**config.mk**
```make
export PLATFORM = asap7
export DESIGN_NAME = req_priority_encoder
export DESIGN_NICKNAME = d
export VERILOG_FILES = /design/src/rtl/req_priority_encoder.sv
export SDC_FILE = /design/constraint.sdc
export NUM_CORES = 1
export LEC_CHECK = 0
export BUFFER_PORTS_ARGS = -buffer_cell BUFx2_ASAP7_75t_R
export CAP_MARGIN = 5
export CORE_AREA = 2.5 2.5 6.6 6.8
export CORNER = TC
export CTS_CLUSTER_SIZE = 8
export DETAILED_ROUTE_END_ITERATION = 8
export DIE_AREA = 0 0 9.1 9.3
export GPL_ROUTABILITY_DRIVEN = 1
export GPL_TIMING_DRIVEN = 0
export PLACE_DENSITY = 0.76
export SYNTH_ARGS = -nofsm -noshare
export SYNTH_HDL_FRONTEND = slang
export SYNTH_SLANG_ARGS = --single-unit
```
**constraint.sdc**
```tcl
# times in ps, capacitances in fF
create_clock -name clk -period 290 [get_ports clk]
set_input_delay 29 -clock clk [delete_from_list [all_inputs] [get_ports clk]]
set_output_delay 29 -clock clk [all_outputs]
set_load 1 [all_outputs]
```
**src/rtl/req_priority_encoder.sv**
```systemverilog
// req_priority_encoder
//   Sequential N:W priority encoder. Request pulses are captured into sticky
//   pending bits. The index of the highest-numbered pending request is
//   presented on a valid/ready handshake, one index per transfer.
//
// Ports
//   clk      in   rising-edge clock
//   rst      in   synchronous active-high reset
//   req      in   [N-1:0] request lines; a bit high at an edge registers one event
//   ready    in   consumer accepts enc_out when valid && ready at an edge
//   enc_out  out  [W-1:0] index being presented (meaningful only while valid)
//   valid    out  enc_out holds a pending request index
//   pending  out  [N-1:0] registered sticky pending bits
//   ovf      out  sticky: a request hit a bit that was already pending
//
// Handshake: a transfer happens at a rising edge where valid && ready are both
// high. Once valid rises, enc_out and valid stay stable until that transfer
// (no preemption by higher-priority arrivals). ready while valid=0 is ignored.
//
// The FSM has two states and valid is registered alongside it, so valid is
// high exactly when the FSM is in PRESENT; valid doubles as the state view.

module req_priority_encoder #(
  parameter int W = 2,
  parameter int N = 4
) (
  input  logic         clk,
  input  logic         rst,
  input  logic [N-1:0] req,
  input  logic         ready,
  output logic [W-1:0] enc_out,
  output logic         valid,
  output logic [N-1:0] pending,
  output logic         ovf
);

  typedef enum logic {
    IDLE    = 1'b0,
    PRESENT = 1'b1
  } state_t;

  state_t         state_q, state_d;
  logic [W-1:0]   enc_q, enc_d;
  logic           valid_q, valid_d;
  logic [N-1:0]   pending_q, pending_d;
  logic           ovf_q, ovf_d;

  logic           xfer;
  logic [N-1:0]   clr;
  logic [N-1:0]   kept;

  // Highest set index wins; ascending scan lets the last hit overwrite.
  function automatic logic [W-1:0] top_index(input logic [N-1:0] v);
    logic [W-1:0] idx;
    idx = '0;
    for (int i = 0; i < N; i++) begin
      if (v[i]) idx = W'(i);
    end
    return idx;
  endfunction

  always_comb begin
    xfer      = valid_q && ready;
    clr       = xfer ? (N'(1) << enc_q) : '0;
    kept      = pending_q & ~clr;
    // A request landing on the bit being accepted this edge is a fresh event,
    // so only bits that survive the accept count as overflow.
    pending_d = kept | req;
    ovf_d     = ovf_q | (|(req & kept));

    state_d   = state_q;
    enc_d     = enc_q;
    valid_d   = valid_q;

    case (state_q)
      IDLE: begin
        // Uses the registered pending value: a request seen at edge k is
        // presented from edge k+1.
        if (pending_q != '0) begin
          enc_d   = top_index(pending_q);
          valid_d = 1'b1;
          state_d = PRESENT;
        end
      end
      PRESENT: begin
        if (xfer) begin
          if (pending_d != '0) begin
            enc_d = top_index(pending_d);
          end else begin
            valid_d = 1'b0;
            state_d = IDLE;
          end
        end
      end
      default: begin
        valid_d = 1'b0;
        state_d = IDLE;
      end
    endcase
  end

  always_ff @(posedge clk) begin
    if (rst) begin
      state_q   <= IDLE;
      enc_q     <= '0;
      valid_q   <= 1'b0;
      pending_q <= '0;
      ovf_q     <= 1'b0;
    end else begin
      state_q   <= state_d;
      enc_q     <= enc_d;
      valid_q   <= valid_d;
      pending_q <= pending_d;
      ovf_q     <= ovf_d;
    end
  end

  assign enc_out = enc_q;
  assign valid   = valid_q;
  assign pending = pending_q;
  assign ovf     = ovf_q;

endmodule

```
**asap7_excerpts/config.mk**
```make
# Excerpt of asap7/config.mk
# The design's config.mk overrides what is set with ?=.
export DONT_USE_CELLS          = *x1p*_ASAP7* *xp*_ASAP7*
export DONT_USE_CELLS          += SDF* ICG*
export IO_PLACER_H             ?= M4
export IO_PLACER_V             ?= M5
export MIN_ROUTING_LAYER       ?= M2
export MIN_CLK_ROUTING_LAYER   ?= M4
export MAX_ROUTING_LAYER       ?= M7
```
**asap7_excerpts/tech.lef**
```lef
# Excerpt of asap7/lef/asap7_tech_1x_201209.lef
LAYER M1
  TYPE ROUTING ;
  DIRECTION VERTICAL ;
  PITCH 0.036 ;
  WIDTH 0.018 ;
END M1
LAYER M2
  TYPE ROUTING ;
  DIRECTION HORIZONTAL ;
  WIDTH 0.018 ;
  PITCH 0.045 0.036 ;
END M2
LAYER M3
  TYPE ROUTING ;
  DIRECTION VERTICAL ;
  PITCH 0.036 ;
  WIDTH 0.018 ;
END M3
LAYER M4
  TYPE ROUTING ;
  DIRECTION HORIZONTAL ;
  PITCH 0.048 ;
  WIDTH 0.024 ;
END M4
LAYER M5
  TYPE ROUTING ;
  DIRECTION VERTICAL ;
  PITCH 0.048 ;
  WIDTH 0.024 ;
END M5
LAYER M6
  TYPE ROUTING ;
  DIRECTION HORIZONTAL ;
  PITCH 0.064 ;
  WIDTH 0.032 ;
END M6
LAYER M7
  TYPE ROUTING ;
  DIRECTION VERTICAL ;
  PITCH 0.064 ;
  WIDTH 0.032 ;
  TYPE ROUTING ;
  DIRECTION VERTICAL ;
END M7
# Excerpt of asap7/lef/asap7sc7p5t_28_R_1x_220121a.lef
SITE asap7sc7p5t
  CLASS CORE ;
  SIZE 0.054 BY 0.270 ;
END asap7sc7p5t
```
**asap7_excerpts/setRC.tcl**
```tcl
# Excerpt of asap7/setRC.tcl
# kohm/um and fF/um, for estimates until the routed wires are extracted.
set_layer_rc -layer M2 -resistance 4.62311E-02 -capacitance 1.84542E-01
set_layer_rc -layer M3 -resistance 3.63251E-02 -capacitance 1.53955E-01
set_layer_rc -layer M4 -resistance 2.03083E-02 -capacitance 1.89434E-01
set_layer_rc -layer M5 -resistance 1.93005E-02 -capacitance 1.71593E-01
set_layer_rc -layer M6 -resistance 1.18619E-02 -capacitance 1.76146E-01
set_layer_rc -layer M7 -resistance 1.25311E-02 -capacitance 1.47030E-01
set_wire_rc -signal -resistance 3.23151E-02 -capacitance 1.73323E-01
set_wire_rc -clock -resistance 5.13971E-02 -capacitance 1.44549E-01
```
**asap7_excerpts/cells.lib**
```liberty
/* Parts of the Liberty data used for synthesis and timing (excerpt, values as in the source). It
   holds, for a selection of cell families, the type with the most total area after synthesis of the
   first run. Some cells of the worst setup path after layout of the first run are included. Delay
   tables are given for some arcs of that path. All files have the units and conditions of the
   first. Other cells, attributes and tables are omitted. */
/* asap7/lib/NLDM/asap7sc7p5t_AO_RVT_TT_nldm_211120.lib.gz */
library (asap7sc7p5t_AO_RVT_TT_nldm_211120) {
  delay_model : table_lookup;
  capacitive_load_unit (1,ff);
  leakage_power_unit : "1pW";
  time_unit : "1ps";
  voltage_unit : "1V";
  nom_temperature : 25;
  nom_voltage : 0.7;
  operating_conditions (PVT_0P7V_25C) {
    process : 1;
    temperature : 25;
    voltage : 0.7;
  }
  cell (AOI21x1_ASAP7_75t_R) {
    area : 0.11664;
    leakage_power () {
      value : 126.959;
    }
    pin (Y) {
      direction : output;
      function : "(!A1 * !B) + (!A2 * !B)";
    }
    pin (A1) {
      direction : input;
      capacitance : 1.11252;
      rise_capacitance : 1.09883;
      fall_capacitance : 1.11252;
    }
    pin (A2) {
      direction : input;
      capacitance : 0.963289;
      rise_capacitance : 0.963289;
      fall_capacitance : 0.962465;
    }
    pin (B) {
      direction : input;
      capacitance : 1.13437;
      rise_capacitance : 1.13437;
      fall_capacitance : 1.1324;
    }
  }
}
/* asap7/lib/NLDM/asap7sc7p5t_OA_RVT_TT_nldm_211120.lib.gz */
library (asap7sc7p5t_OA_RVT_TT_nldm_211120) {
  lu_table_template (delay_template_7x7_x1) {
    variable_1 : input_net_transition;
    variable_2 : total_output_net_capacitance;
  }
  cell (OA31x2_ASAP7_75t_R) {
    area : 0.2187;
    pin (Y) {
      direction : output;
      function : "(A1 * B1) + (A2 * B1) + (A3 * B1)";
      timing () {
        related_pin : "A3";
        timing_sense : positive_unate;
        timing_type : combinational;
        cell_rise (delay_template_7x7_x1) {
          index_1 ("5, 10, 20, 40, 80, 160, 320");
          index_2 ("1.44, 2.88, 5.76, 11.52, 23.04, 46.08, 92.16");
          values ( \
            "25.0597, 28.948, 35.5849, 47.5392, 70.5684, 116.254, 207.462", \
            "26.418, 30.3392, 36.9512, 48.9353, 71.9606, 117.645, 208.855", \
            "29.3961, 33.2785, 39.8913, 51.8587, 74.8906, 120.668, 211.832", \
            "35.1633, 39.0822, 45.7021, 57.6546, 80.714, 126.412, 217.638", \
            "43.4085, 47.4747, 54.2281, 66.5204, 89.6147, 135.322, 226.557", \
            "55.3356, 59.6919, 66.6801, 78.7915, 102.048, 148.162, 239.359", \
            "71.7353, 76.673, 84.1675, 96.7368, 119.841, 165.786, 257.357" \
          );
        }
      }
    }
    pin (A1) {
      direction : input;
      capacitance : 0.881756;
      rise_capacitance : 0.865563;
      fall_capacitance : 0.881756;
    }
    pin (A2) {
      direction : input;
      capacitance : 0.886317;
      rise_capacitance : 0.871746;
      fall_capacitance : 0.886317;
    }
    pin (A3) {
      direction : input;
      capacitance : 1.06364;
      rise_capacitance : 1.06364;
      fall_capacitance : 1.06217;
    }
    pin (B1) {
      direction : input;
      capacitance : 0.5018;
      rise_capacitance : 0.5018;
      fall_capacitance : 0.494049;
    }
  }
}
/* asap7/lib/NLDM/asap7sc7p5t_SEQ_RVT_TT_nldm_220123.lib */
library (asap7sc7p5t_SEQ_RVT_TT_nldm_220123) {
  cell (DFFHQNx1_ASAP7_75t_R) {
    area : 0.2916;
    leakage_power () {
      value : 229.737;
    }
    pin (QN) {
      direction : output;
      function : "IQN";
    }
    pin (CLK) {
      direction : input;
      capacitance : 0.474736;
      rise_capacitance : 0.474467;
      fall_capacitance : 0.474736;
    }
    pin (D) {
      direction : input;
      capacitance : 0.558822;
      rise_capacitance : 0.558822;
      fall_capacitance : 0.555706;
    }
    ff (IQN,IQNN) {
      clocked_on : "CLK";
      next_state : "!D";
    }
  }
}
/* asap7/lib/NLDM/asap7sc7p5t_SIMPLE_RVT_TT_nldm_211120.lib.gz */
library (asap7sc7p5t_SIMPLE_RVT_TT_nldm_211120) {
  lu_table_template (delay_template_7x7_x1) {
    variable_1 : input_net_transition;
    variable_2 : total_output_net_capacitance;
  }
  cell (NOR2x1_ASAP7_75t_R) {
    area : 0.08748;
    leakage_power () {
      value : 82.0628;
    }
    pin (Y) {
      direction : output;
      function : "(!A * !B)";
    }
    pin (A) {
      direction : input;
      capacitance : 1.00136;
      rise_capacitance : 0.963743;
      fall_capacitance : 1.00136;
    }
    pin (B) {
      direction : input;
      capacitance : 1.01718;
      rise_capacitance : 1.01718;
      fall_capacitance : 1.01471;
    }
  }
  cell (NOR2x2_ASAP7_75t_R) {
    area : 0.1458;
    pin (Y) {
      direction : output;
      function : "(!A * !B)";
      timing () {
        related_pin : "B";
        timing_sense : negative_unate;
        timing_type : combinational;
        cell_fall (delay_template_7x7_x1) {
          index_1 ("5, 10, 20, 40, 80, 160, 320");
          index_2 ("1.44, 2.88, 5.76, 11.52, 23.04, 46.08, 92.16");
          values ( \
            "7.57852, 10.0167, 14.8267, 24.2517, 43.0262, 80.4816, 155.398", \
            "9.17407, 11.6296, 16.5004, 25.9813, 44.7766, 82.1907, 157.094", \
            "11.8038, 14.945, 20.0166, 29.4381, 48.2054, 85.619, 160.568", \
            "15.4181, 19.7415, 26.3428, 36.6075, 55.2911, 92.6431, 167.442", \
            "20.3562, 26.1443, 35.2838, 48.8873, 69.9344, 107.437, 181.927", \
            "27.1927, 35.0518, 47.4939, 66.1956, 94.2054, 136.107, 210.979", \
            "36.7279, 47.3142, 63.9741, 89.743, 127.333, 184.934, 269.099" \
          );
        }
      }
    }
    pin (A) {
      direction : input;
      capacitance : 1.93079;
      rise_capacitance : 1.86264;
      fall_capacitance : 1.93079;
    }
    pin (B) {
      direction : input;
      capacitance : 2.05083;
      rise_capacitance : 2.05083;
      fall_capacitance : 2.04352;
    }
  }
  cell (OR2x4_ASAP7_75t_R) {
    area : 0.11664;
    pin (Y) {
      direction : output;
      function : "(A) + (B)";
      timing () {
        related_pin : "B";
        timing_sense : positive_unate;
        timing_type : combinational;
        cell_rise (delay_template_7x7_x1) {
          index_1 ("5, 10, 20, 40, 80, 160, 320");
          index_2 ("2.88, 5.76, 11.52, 23.04, 46.08, 92.16, 184.32");
          values ( \
            "24.3214, 28.1711, 34.7296, 46.6883, 69.8438, 115.827, 207.589", \
            "26.0339, 29.9019, 36.5421, 48.4799, 71.5845, 117.578, 209.358", \
            "29.5405, 33.3736, 39.9271, 51.8859, 75.0533, 121.024, 212.778", \
            "36.2007, 39.9833, 46.5253, 58.4532, 81.5243, 127.668, 219.119", \
            "46.3745, 50.3818, 57.0738, 69.0234, 92.1034, 137.89, 229.649", \
            "60.3048, 64.5466, 71.5268, 83.7406, 106.687, 152.455, 243.973", \
            "78.6811, 83.6885, 91.2367, 103.586, 126.518, 172.302, 264.052" \
          );
        }
      }
    }
    pin (A) {
      direction : input;
      capacitance : 0.505422;
      rise_capacitance : 0.493213;
      fall_capacitance : 0.505422;
    }
    pin (B) {
      direction : input;
      capacitance : 0.519953;
      rise_capacitance : 0.519953;
      fall_capacitance : 0.519737;
    }
  }
}
```
## Word level (Yosys, flattened, before mapping)

Index checks and enable logic that the tools add are counted.

| storage, ports and cells | value |
|---|---|
| word-level logic and storage cells | 41 |
| memory bits (writable) | 0 |
| ROM bits | 0 |
| register bits after elaboration | 9 |
| latch bits | 0 |
| memories | 0 |
| input port bits | 7 |
| output and inout port bits | 8 |

| cells by class | value |
|---|---|
| $lt $le $gt $ge | 0 |
| bitwise gates (word level) | 6 |
| add/subtract/negate cells | 0 |
| multiply operators | 0 |
| shift operators | 1 |
| div/mod/pow operators | 0 |
| mux-type cells | 19 |
| equal/unequal tests | 4 |
| reductions and logical operators | 6 |

Operators with widths:

| cell | count |
|---|---|
| $mux 2 | 7 |
| $and 4x4->4 | 2 |
| $mux 1 | 8 |
| $reduce_bool 4->1 | 2 |
| $reduce_and 3->1 | 2 |
| $mux 4 | 1 |
| $ne 2x1->1 const B | 2 |
| $ne 2x2->1 const B | 2 |
| $not 4->4 | 1 |
| $or 4x4->4 | 1 |
| $pmux 1 s2 | 2 |
| $pmux 2 s2 | 1 |
| $reduce_or 4->1 | 1 |
| $shl 1x2->4 const A | 1 |
| $logic_and 1x1->1 | 1 |
| $not 1->1 | 1 |
| $or 1x1->1 | 1 |

## Logic depth before layout (Yosys ltp)

Gate-level depths: netlist of the first run.

| depth | value |
|---|---|
| depth in word-level cells | 11 |
| gate-level depth with buffers | 6 |
| mapped depth without buffers | 6 |

## Worst setup path before layout of the first run

OpenSTA, ideal clock, no wires.

| timing | value |
|---|---|
| path kind | flip-flop to flip-flop |
| from | register enc_q[0] (netlist: enc_out[0]) |
| to | register enc_q[0] (netlist: enc_out[0]) |
| library setup time | 21.5 ps |
| data required time | 268.5 ps |
| path buffers | 0 |
| cell stages (with the launch flop) | 7 |
| path slack | 34.1 ps |
| arrival | 234.4 ps |
| period minus slack after synthesis | 255.9 ps |
| path through | DFFHQNx1 -> OR2x4 -> OA31x2 -> NOR2x2 -> OA211x2 -> OR4x1 -> AOI21x1 |

| on the way | value |
|---|---|
| longest elaborated chain between the ends | 11 |
| elaborated cells on any way between the ends | 14 |
| those cells by class | eq/ne: 1; shift: 1; mux: 7; bitwise: 3; reduce/logical: 2 |

Ends and longest elaborated chain:

| element | RTL line | text |
|---|---|---|
| start, declared | 43 | `logic [W-1:0] enc_q, enc_d;` |
| start signal, assigned | 111 | `enc_q <= enc_d;` |
| $shl 1x2->4 (*) | 64 | `clr = xfer ? (N'(1) << enc_q) : '0;` |
| $mux 4 (*) | 64 |  |
| $not 4->4 (*) | 65 | `kept = pending_q & ~clr;` |
| $and 4x4->4 (*) | 65 |  |
| $or 4x4->4 (*) | 68 | `pending_d = kept \| req;` |
| $mux 1 | 57 | `if (v[i]) idx = W'(i);` |
| $mux 2 (2 in series) | 57 |  |
| $mux 2 | 87 | `if (pending_d != '0) begin` |
| $mux 2 | 86 | `if (xfer) begin` |
| $pmux 2 s2 | 75 | `case (state_q)` |

Every way passes the cells marked *; elsewhere a longest branch is shown, timed or not. The select of a mux whose other input is x is not followed.
A chain may end at the register's enable or synchronous reset.

## Final worst setup path of the first run

Same ends and word-level chain as after synthesis.

## Cells and area after synthesis of the first run, for the excerpt's cell types

Instances and area:

| cell type | count | total area (µm²) |
|---|---|---|
| DFFHQNx1 | 9 | 2.624 |
| AOI21x1 | 6 | 0.700 |
| NOR2x1 | 6 | 0.525 |
| OA31x2 | 2 | 0.437 |
| NOR2x2 | 1 | 0.146 |
| OR2x4 | 1 | 0.117 |
| other types (16) | 34 | 3.106 |
| total | 59 | 7.654 |

## Cell delays on the worst setup path of the routed design of the first run

Loads are pin plus wire capacitance. Wire resistance can move a delay away from a plain table lookup.

| launch | value |
|---|---|
| path kind | flip-flop to flip-flop |
| launch clock arrival | 38.4 ps |

Arc by arc:

| cell type | pins | edges | wire delay to the input (ps) | input transition (ps) | load (fF) | arc delay (ps) |
|---|---|---|---|---|---|---|
| DFFHQNx1 | CLK to QN | rise to rise | 0.0 | 18.2 | 4.77 | 72.6 |
| OR2x4 | B to Y | rise to rise | 0.3 | 54.9 | 1.19 | 37.7 |
| OA31x2 | A3 to Y | rise to rise | 0.1 | 11.5 | 2.96 | 30.8 |
| NOR2x2 | B to Y | rise to fall | 0.4 | 20.8 | 3.43 | 16.0 |
| OA211x2 | C to Y | fall to fall | 0.2 | 18.0 | 0.61 | 39.0 |
| OR4x1 | C to Y | fall to fall | 0.0 | 12.6 | 1.22 | 40.3 |
| AOI21x1 | A1 to Y | fall to rise | 0.1 | 17.7 | 0.71 | 12.6 |

| end of the path | value |
|---|---|
| arrival | 288.7 ps |
| data required time | 317.2 ps |
| path slack | 28.5 ps |

==> impl_metrics.ini, run 1 <==
[routing]
wire_per_inst_um = 1.50
firstDrtPassIters = 2
viasPerCell = 5.42
drcViolationCount = 0
wl_um = 159
drtIter0Drc = 22
num_vias = 574
drt.antenna.violating_nets = 0

[floorplanning]
core_area_um2 = 16.4
rows = 15
ios = 15
dieHeight_um = 9.30
initial_utilization_pct = 46.7
die_w_um = 9.10
design.die.area_um2 = 84.6

[worst_hold_path]
min_from = req[1]
min_path_type = in2reg
holdPathEnd = pending[1]$_SDFF_PP0_
hold_path_depth = 3

[sta]
final-max-slew-violation-count = 0
clock_skew_ps = 2.23
setup-tns-final_ps = 0
final-setup-viol-count = 0
hold_viol_final = 0
period_needed_ps = 261
rsz0062_at_grt = false
worst_pin_slew_ps = 59.2
period_share_pct = 90.2
slew_headroom_pct = 81.5
max_freq_mhz = 3820

[synth]
synth_top_area_share_pct = 34.3
yosysUniqueCellTypes = 22
synthAdderAreaFrac_pct = 0
synth_warnings = 1
synth_xor_area_share_pct = 0
synth_area_leaders = DFFHQNx1 (34%), AOI21x1 (9.1%), NOR2x1 (6.9%)
ys_seq_area_share_pct = 34.3
synth_top_area_cell = DFFHQNx1
syn_area_um2 = 7.65
synth_compound_area_share_pct = 30.5
yosys.area_share.simple_pct = 26.7
syn_nets = 66
ys_seq_elements = 9
avgSynthCellArea_um2 = 0.130
synth_comb_area_leader = compound AO/OA/AOI/OAI gates
syn_inst = 59

[worst_setup_path]
r2r-end = enc_out[0]$_SDFFE_PP0P_
crit_path_max_incr_delay_ps = 73
worstPathCellList = OR2x4 > OA31x2 > NOR2x2 > OA211x2 > OR4x1 > AOI21x1
cp.arrival_ps = 289
required_ps = 317
regToRegSetupSlack_ps = 29
crit_type = reg2reg
worst-path-buf-inv = 0
worst_path_max_delay_cell = DFFHQNx1
ff2ff_path_depth = 6
path_max_fanout = 4
cpLargestDelayFamily = simple AND/OR/NAND/NOR gates
rr_startpoint = enc_out[0]$_SDFFE_PP0P_
cp-start-kind = register
endpoint_kind = register

[final_layout]
finalInstanceArea_um2 = 9.77
drive_gt1_share_pct = 39.5
fin_nets = 84
n_antenna_cell = 0
syn2layout_area_growth_pct = 27.6

[global_routing]
grtUsageTotal_pct = 2.50
grt_pass1_vias = 596
grt_overflow = 0
grt_max_degree = 10
grt_pass1_wl_um = 263

[clocking]
root_buffer = BUFx2
postCtsSetupRepairBufs = 0
path_clk_slew_ps = 18
clk_latency_ps = 38
clockBufferDepth = 2
cts_tree = built
ctsHoldBuffers = 0
cts.repair.resized = 0
cts_made_buffers = 3
cts.sinks = 9
htreeDepth = 1

[power]
power_density_nw_per_um2 = 9850
p_leak_nw = 6.87
ir_drop_mv = 2.06

[placement]
dp_hpwl_um = 137
placed_area_um2 = 9.48
place.gp.congestion = 0.512
portBuffers = 13

[status]
status = finished clean

[run]
drv_cap = 0
## placed cells by master (no fill, tap or decap), types with 2 or more instances in the layout
cell type,count
AO32x1,2
AOI21x1,6
DFFHQNx1,9
OA211x2,2
AND3x1,2
AO21x1,4
NAND2x1,3
NOR2x1,6
OAI21x1,2
BUFx2,18
OR4x1,3
INVx2,2
INVx1,7
OA31x2,2
## worst max-delay path by stage
stage	from	end	slack [ps]	cells past startpoint
detailed placement	enc_out[0]$_SDFFE_PP0P_	enc_out[0]$_SDFFE_PP0P_	24	6
floorplan	enc_out[0]$_SDFFE_PP0P_	enc_out[0]$_SDFFE_PP0P_	34	6
global route	enc_out[0]$_SDFFE_PP0P_	enc_out[0]$_SDFFE_PP0P_	20	6
global placement	enc_out[0]$_SDFFE_PP0P_	enc_out[0]$_SDFFE_PP0P_	27	6
finish	enc_out[0]$_SDFFE_PP0P_	enc_out[0]$_SDFFE_PP0P_	29	6
CTS	enc_out[0]$_SDFFE_PP0P_	enc_out[0]$_SDFFE_PP0P_	27	6
## registers in the layout, summed over array words and instances (netlist names)
register	count
ovf	1
enc_out	2
pending	4
state_q	1
valid	1
## cell type report
cell class,instances,area (um^2)
fillers,106,6.63
inverters,11,0.583
flip-flops and latches,9,2.62
well taps,30,0.875
clock buffers,4,0.292
plain buffers,1,0.0729
multi-input cells,38,4.37
repair buffers,13,0.948
## where the power goes
| group | switching, W | internal [W] | total [W] |
|---|---|---|---|
| combinational | 0.0000132 | 0.0000118 | 0.0000249 |
| clock | 0.0000127 | 0.0000139 | 0.0000266 |
| sequential | 0.00000437 | 0.0000403 | 0.0000447 |
## metrics by stage
step / util (%) / instances / setup WS [ps] / total power (W) / hold WS (ps)
after global placement: 57.8 / 102 / 27.3 / 0.0000708 / 53.2
after floorplan: - / 59 / 34.1 / 0.0000639 / 37.2
final: 59.6 / 106 / 28.5 / 0.0000962 / 15.2
after global routing: 59.6 / 106 / 19.5 / 0.000100 / 13.1
after detailed placement: 57.8 / 102 / 24.1 / 0.0000711 / 53.6
after CTS: 59.6 / 106 / 27.0 / 0.0000971 / 14.3
## metal layers
layer  global-route usage (%)  up-vias  wire, um
M2                       4.35      299        57
M7                          0        -         0
M3                       4.54       24        68
M6                          0        0         0
M4                       2.33        9        26
M5                       1.20        0         7
M1                          -      242         -
## Yosys cell counts
| cell type | count |
|---|---|
| OA211x2 | 2 |
| AOI21x1 | 6 |
| INVx1 | 7 |
| DFFHQNx1 | 9 |
| INVx4 | 1 |
| OA31x2 | 2 |
| AND4x1 | 1 |
| OR4x2 | 1 |
| INVx2 | 2 |
| AND5x2 | 1 |
| NAND2x1 | 3 |
| OR2x4 | 1 |
| AO21x1 | 4 |
| AO32x1 | 2 |
| OAI21x1 | 2 |
| AND3x1 | 2 |
| INVx3 | 1 |
| NOR2x2 | 1 |
| NOR2x1 | 6 |
| AO221x1 | 1 |
| OR4x1 | 3 |
| BUFx2 | 1 |
## cell families (layout without fill, tap and decap cells)
family                 Yosys count  after routing
AOI/OAI and AO/OA               19             19
buffers and inverters           12             29
DFF                              9              9
and+or+nand+nor                 19             19
## worst reg2reg max path: cells and delay by family, from the launching register on
kind / cells / stage delay (ps)
compound gates: 3 / 83
simple gates: 3 / 95
flops: 1 / 73
No activity file was read; power rests on OpenSTA's default activity.
==> inputs of run 2 (changes only) <==
- PLACE_DENSITY: 0.76 -> 0.72
==> run 2 against run 1 <==
  * Register-to-register slack is essentially flat
  * Global-route usage decreased by 0.066 points
  * Sequential cell count stayed put
  * Count of clock-buffer cells in the layout unchanged
  * Via count is 5.7% lower
  * Hold slack improved by 0.52 ps
  * Sequential power is essentially flat
  * First-iteration DRC count shrank 82%
  * Setup slack better by 1.1 ps
  * Combinational power hardly changed
  * Final cell count stayed put
  * Critical path type unchanged
==> impl_metrics.ini, run 2 (same netlist as run 1, synthesis figures left out) <==
[status]
status = finished clean

[floorplanning]
core_area_um2 = 16.4
initial_utilization_pct = 46.7
dieHeight_um = 9.30
die_w_um = 9.10
design.die.area_um2 = 84.6
ios = 15
rows = 15

[placement]
portBuffers = 13
placed_cells = 102
dp_hpwl_um = 134
place.gp.congestion = 0.500

[clocking]
ctsHoldBuffers = 0
cts.repair.resized = 0
htreeDepth = 1
cts_tree = built
root_buffer = BUFx2
clk_latency_ps = 39
postCtsSetupRepairBufs = 0
cts_made_buffers = 3
cts.sinks = 9
path_clk_slew_ps = 18
clockBufferDepth = 2

[global_routing]
grtUsageTotal_pct = 2.44
grt_max_degree = 10
grt_pass1_wl_um = 254
grt_overflow = 0
grt_pass1_vias = 572

[worst_setup_path]
rr_startpoint = enc_out[0]$_SDFFE_PP0P_
crit_type = reg2reg
endpoint_kind = register
cp.arrival_ps = 288
required_ps = 318
ff2ff_path_depth = 6
regToRegSetupSlack_ps = 30
path_max_fanout = 4
cp-start-kind = register
r2r-end = enc_out[0]$_SDFFE_PP0P_

[final_layout]
largest_reg_flops = 4
instances_no_fill = 106
syn2layout_area_growth_pct = 27.6
n_antenna_cell = 0
fin_nets = 84
drive_gt1_share_pct = 39.5
layout_commonest_cell = BUFx2
final_cell_mix = BUFx2 (18), DFFHQNx1 (9), INVx1 (7)

[run]
drv_cap = 0

[routing]
wl_m2_um = 59
num_vias = 541
drt.antenna.violating_nets = 0
wl_um = 152
dr_wl_m3_um = 64
wl_m4_um = 22
wire_per_inst_um = 1.43
drtIter0Drc = 4
viasPerCell = 5.10
drcViolationCount = 0
firstDrtPassIters = 2

[sta]
slew_headroom_pct = 81.6
clock_skew_ps = 2.32
setup-tns-final_ps = 0
period_needed_ps = 260
final-setup-viol-count = 0
hold_viol_final = 0
worst_pin_slew_ps = 58.7
whs_ps = 15.7
final-max-slew-violation-count = 0
period_share_pct = 89.8
rsz0062_at_grt = false
max_freq_mhz = 3840

[power]
power_density_nw_per_um2 = 9840
ir_drop_mv = 2.61
p_leak_nw = 6.87

[worst_hold_path]
holdPathEnd = pending[1]$_SDFF_PP0_
hold_path_depth = 3
min_from = req[1]
min_path_type = in2reg
-- run 2: cell counts in the layout (fill, tap and decap cells not counted) --
Identical to the previous run, type by type.
-- run 2: area by class of cell --
class	count	area [um^2]
Inverter	11	0.583
Buffer	1	0.0729
Tap cell	30	0.875
Fill cell	98	6.63
Clock buffer	4	0.292
Timing Repair Buffer	13	0.948
Multi-Input combinational cell	38	4.37
Sequential cell	9	2.62
-- run 2: worst max path at each step --
stage | slack [ps] | cells after the start | startpoint | end
after detailed placement | 25 | 6 | enc_out[0]$_SDFFE_PP0P_ | enc_out[0]$_SDFFE_PP0P_
after global routing | 22 | 6 | enc_out[0]$_SDFFE_PP0P_ | enc_out[0]$_SDFFE_PP0P_
after global placement | 26 | 6 | enc_out[0]$_SDFFE_PP0P_ | enc_out[0]$_SDFFE_PP0P_
after CTS | 29 | 6 | enc_out[0]$_SDFFE_PP0P_ | enc_out[0]$_SDFFE_PP0P_
after floorplan | 34 | 6 | enc_out[0]$_SDFFE_PP0P_ | enc_out[0]$_SDFFE_PP0P_
final | 30 | 6 | enc_out[0]$_SDFFE_PP0P_ | enc_out[0]$_SDFFE_PP0P_
-- run 2: per-stage QoR --
step	setup slack [ps]	total power, W	instance area (um^2)	utilization, %
floorplan	34.1	0.0000639	7.65	-
global placement	26.5	0.0000708	9.48	57.8
detailed placement	25.4	0.0000711	9.48	57.8
CTS	28.6	0.0000968	9.77	59.6
global route	22.3	0.0000997	9.77	59.6
finish	29.7	0.0000961	9.77	59.6
-- run 2: where the power goes --
part | switching, W | internal (W)
Clock | 0.0000126 | 0.0000139
Sequential | 0.00000428 | 0.0000403
Combinational | 0.0000132 | 0.0000118
-- run 2: worst max-delay path: stages, from the launching register on --
cell,delay (ps)
DFFHQNx1,72
OR2x4,38
OA31x2,31
NOR2x2,16
OA211x2,39
OR4x1,40
AOI21x1,12
-- run 2: routing by layer --
layer | GRT usage [%] | up-vias | part of all wire (%)
M5 | 0.908 | 0 | 3.9
M3 | 4.33 | 22 | 42
M7 | 0 | - | 0
M1 | - | 242 | -
M6 | 0 | 0 | 0
M2 | 4.48 | 269 | 39
M4 | 2.38 | 8 | 14
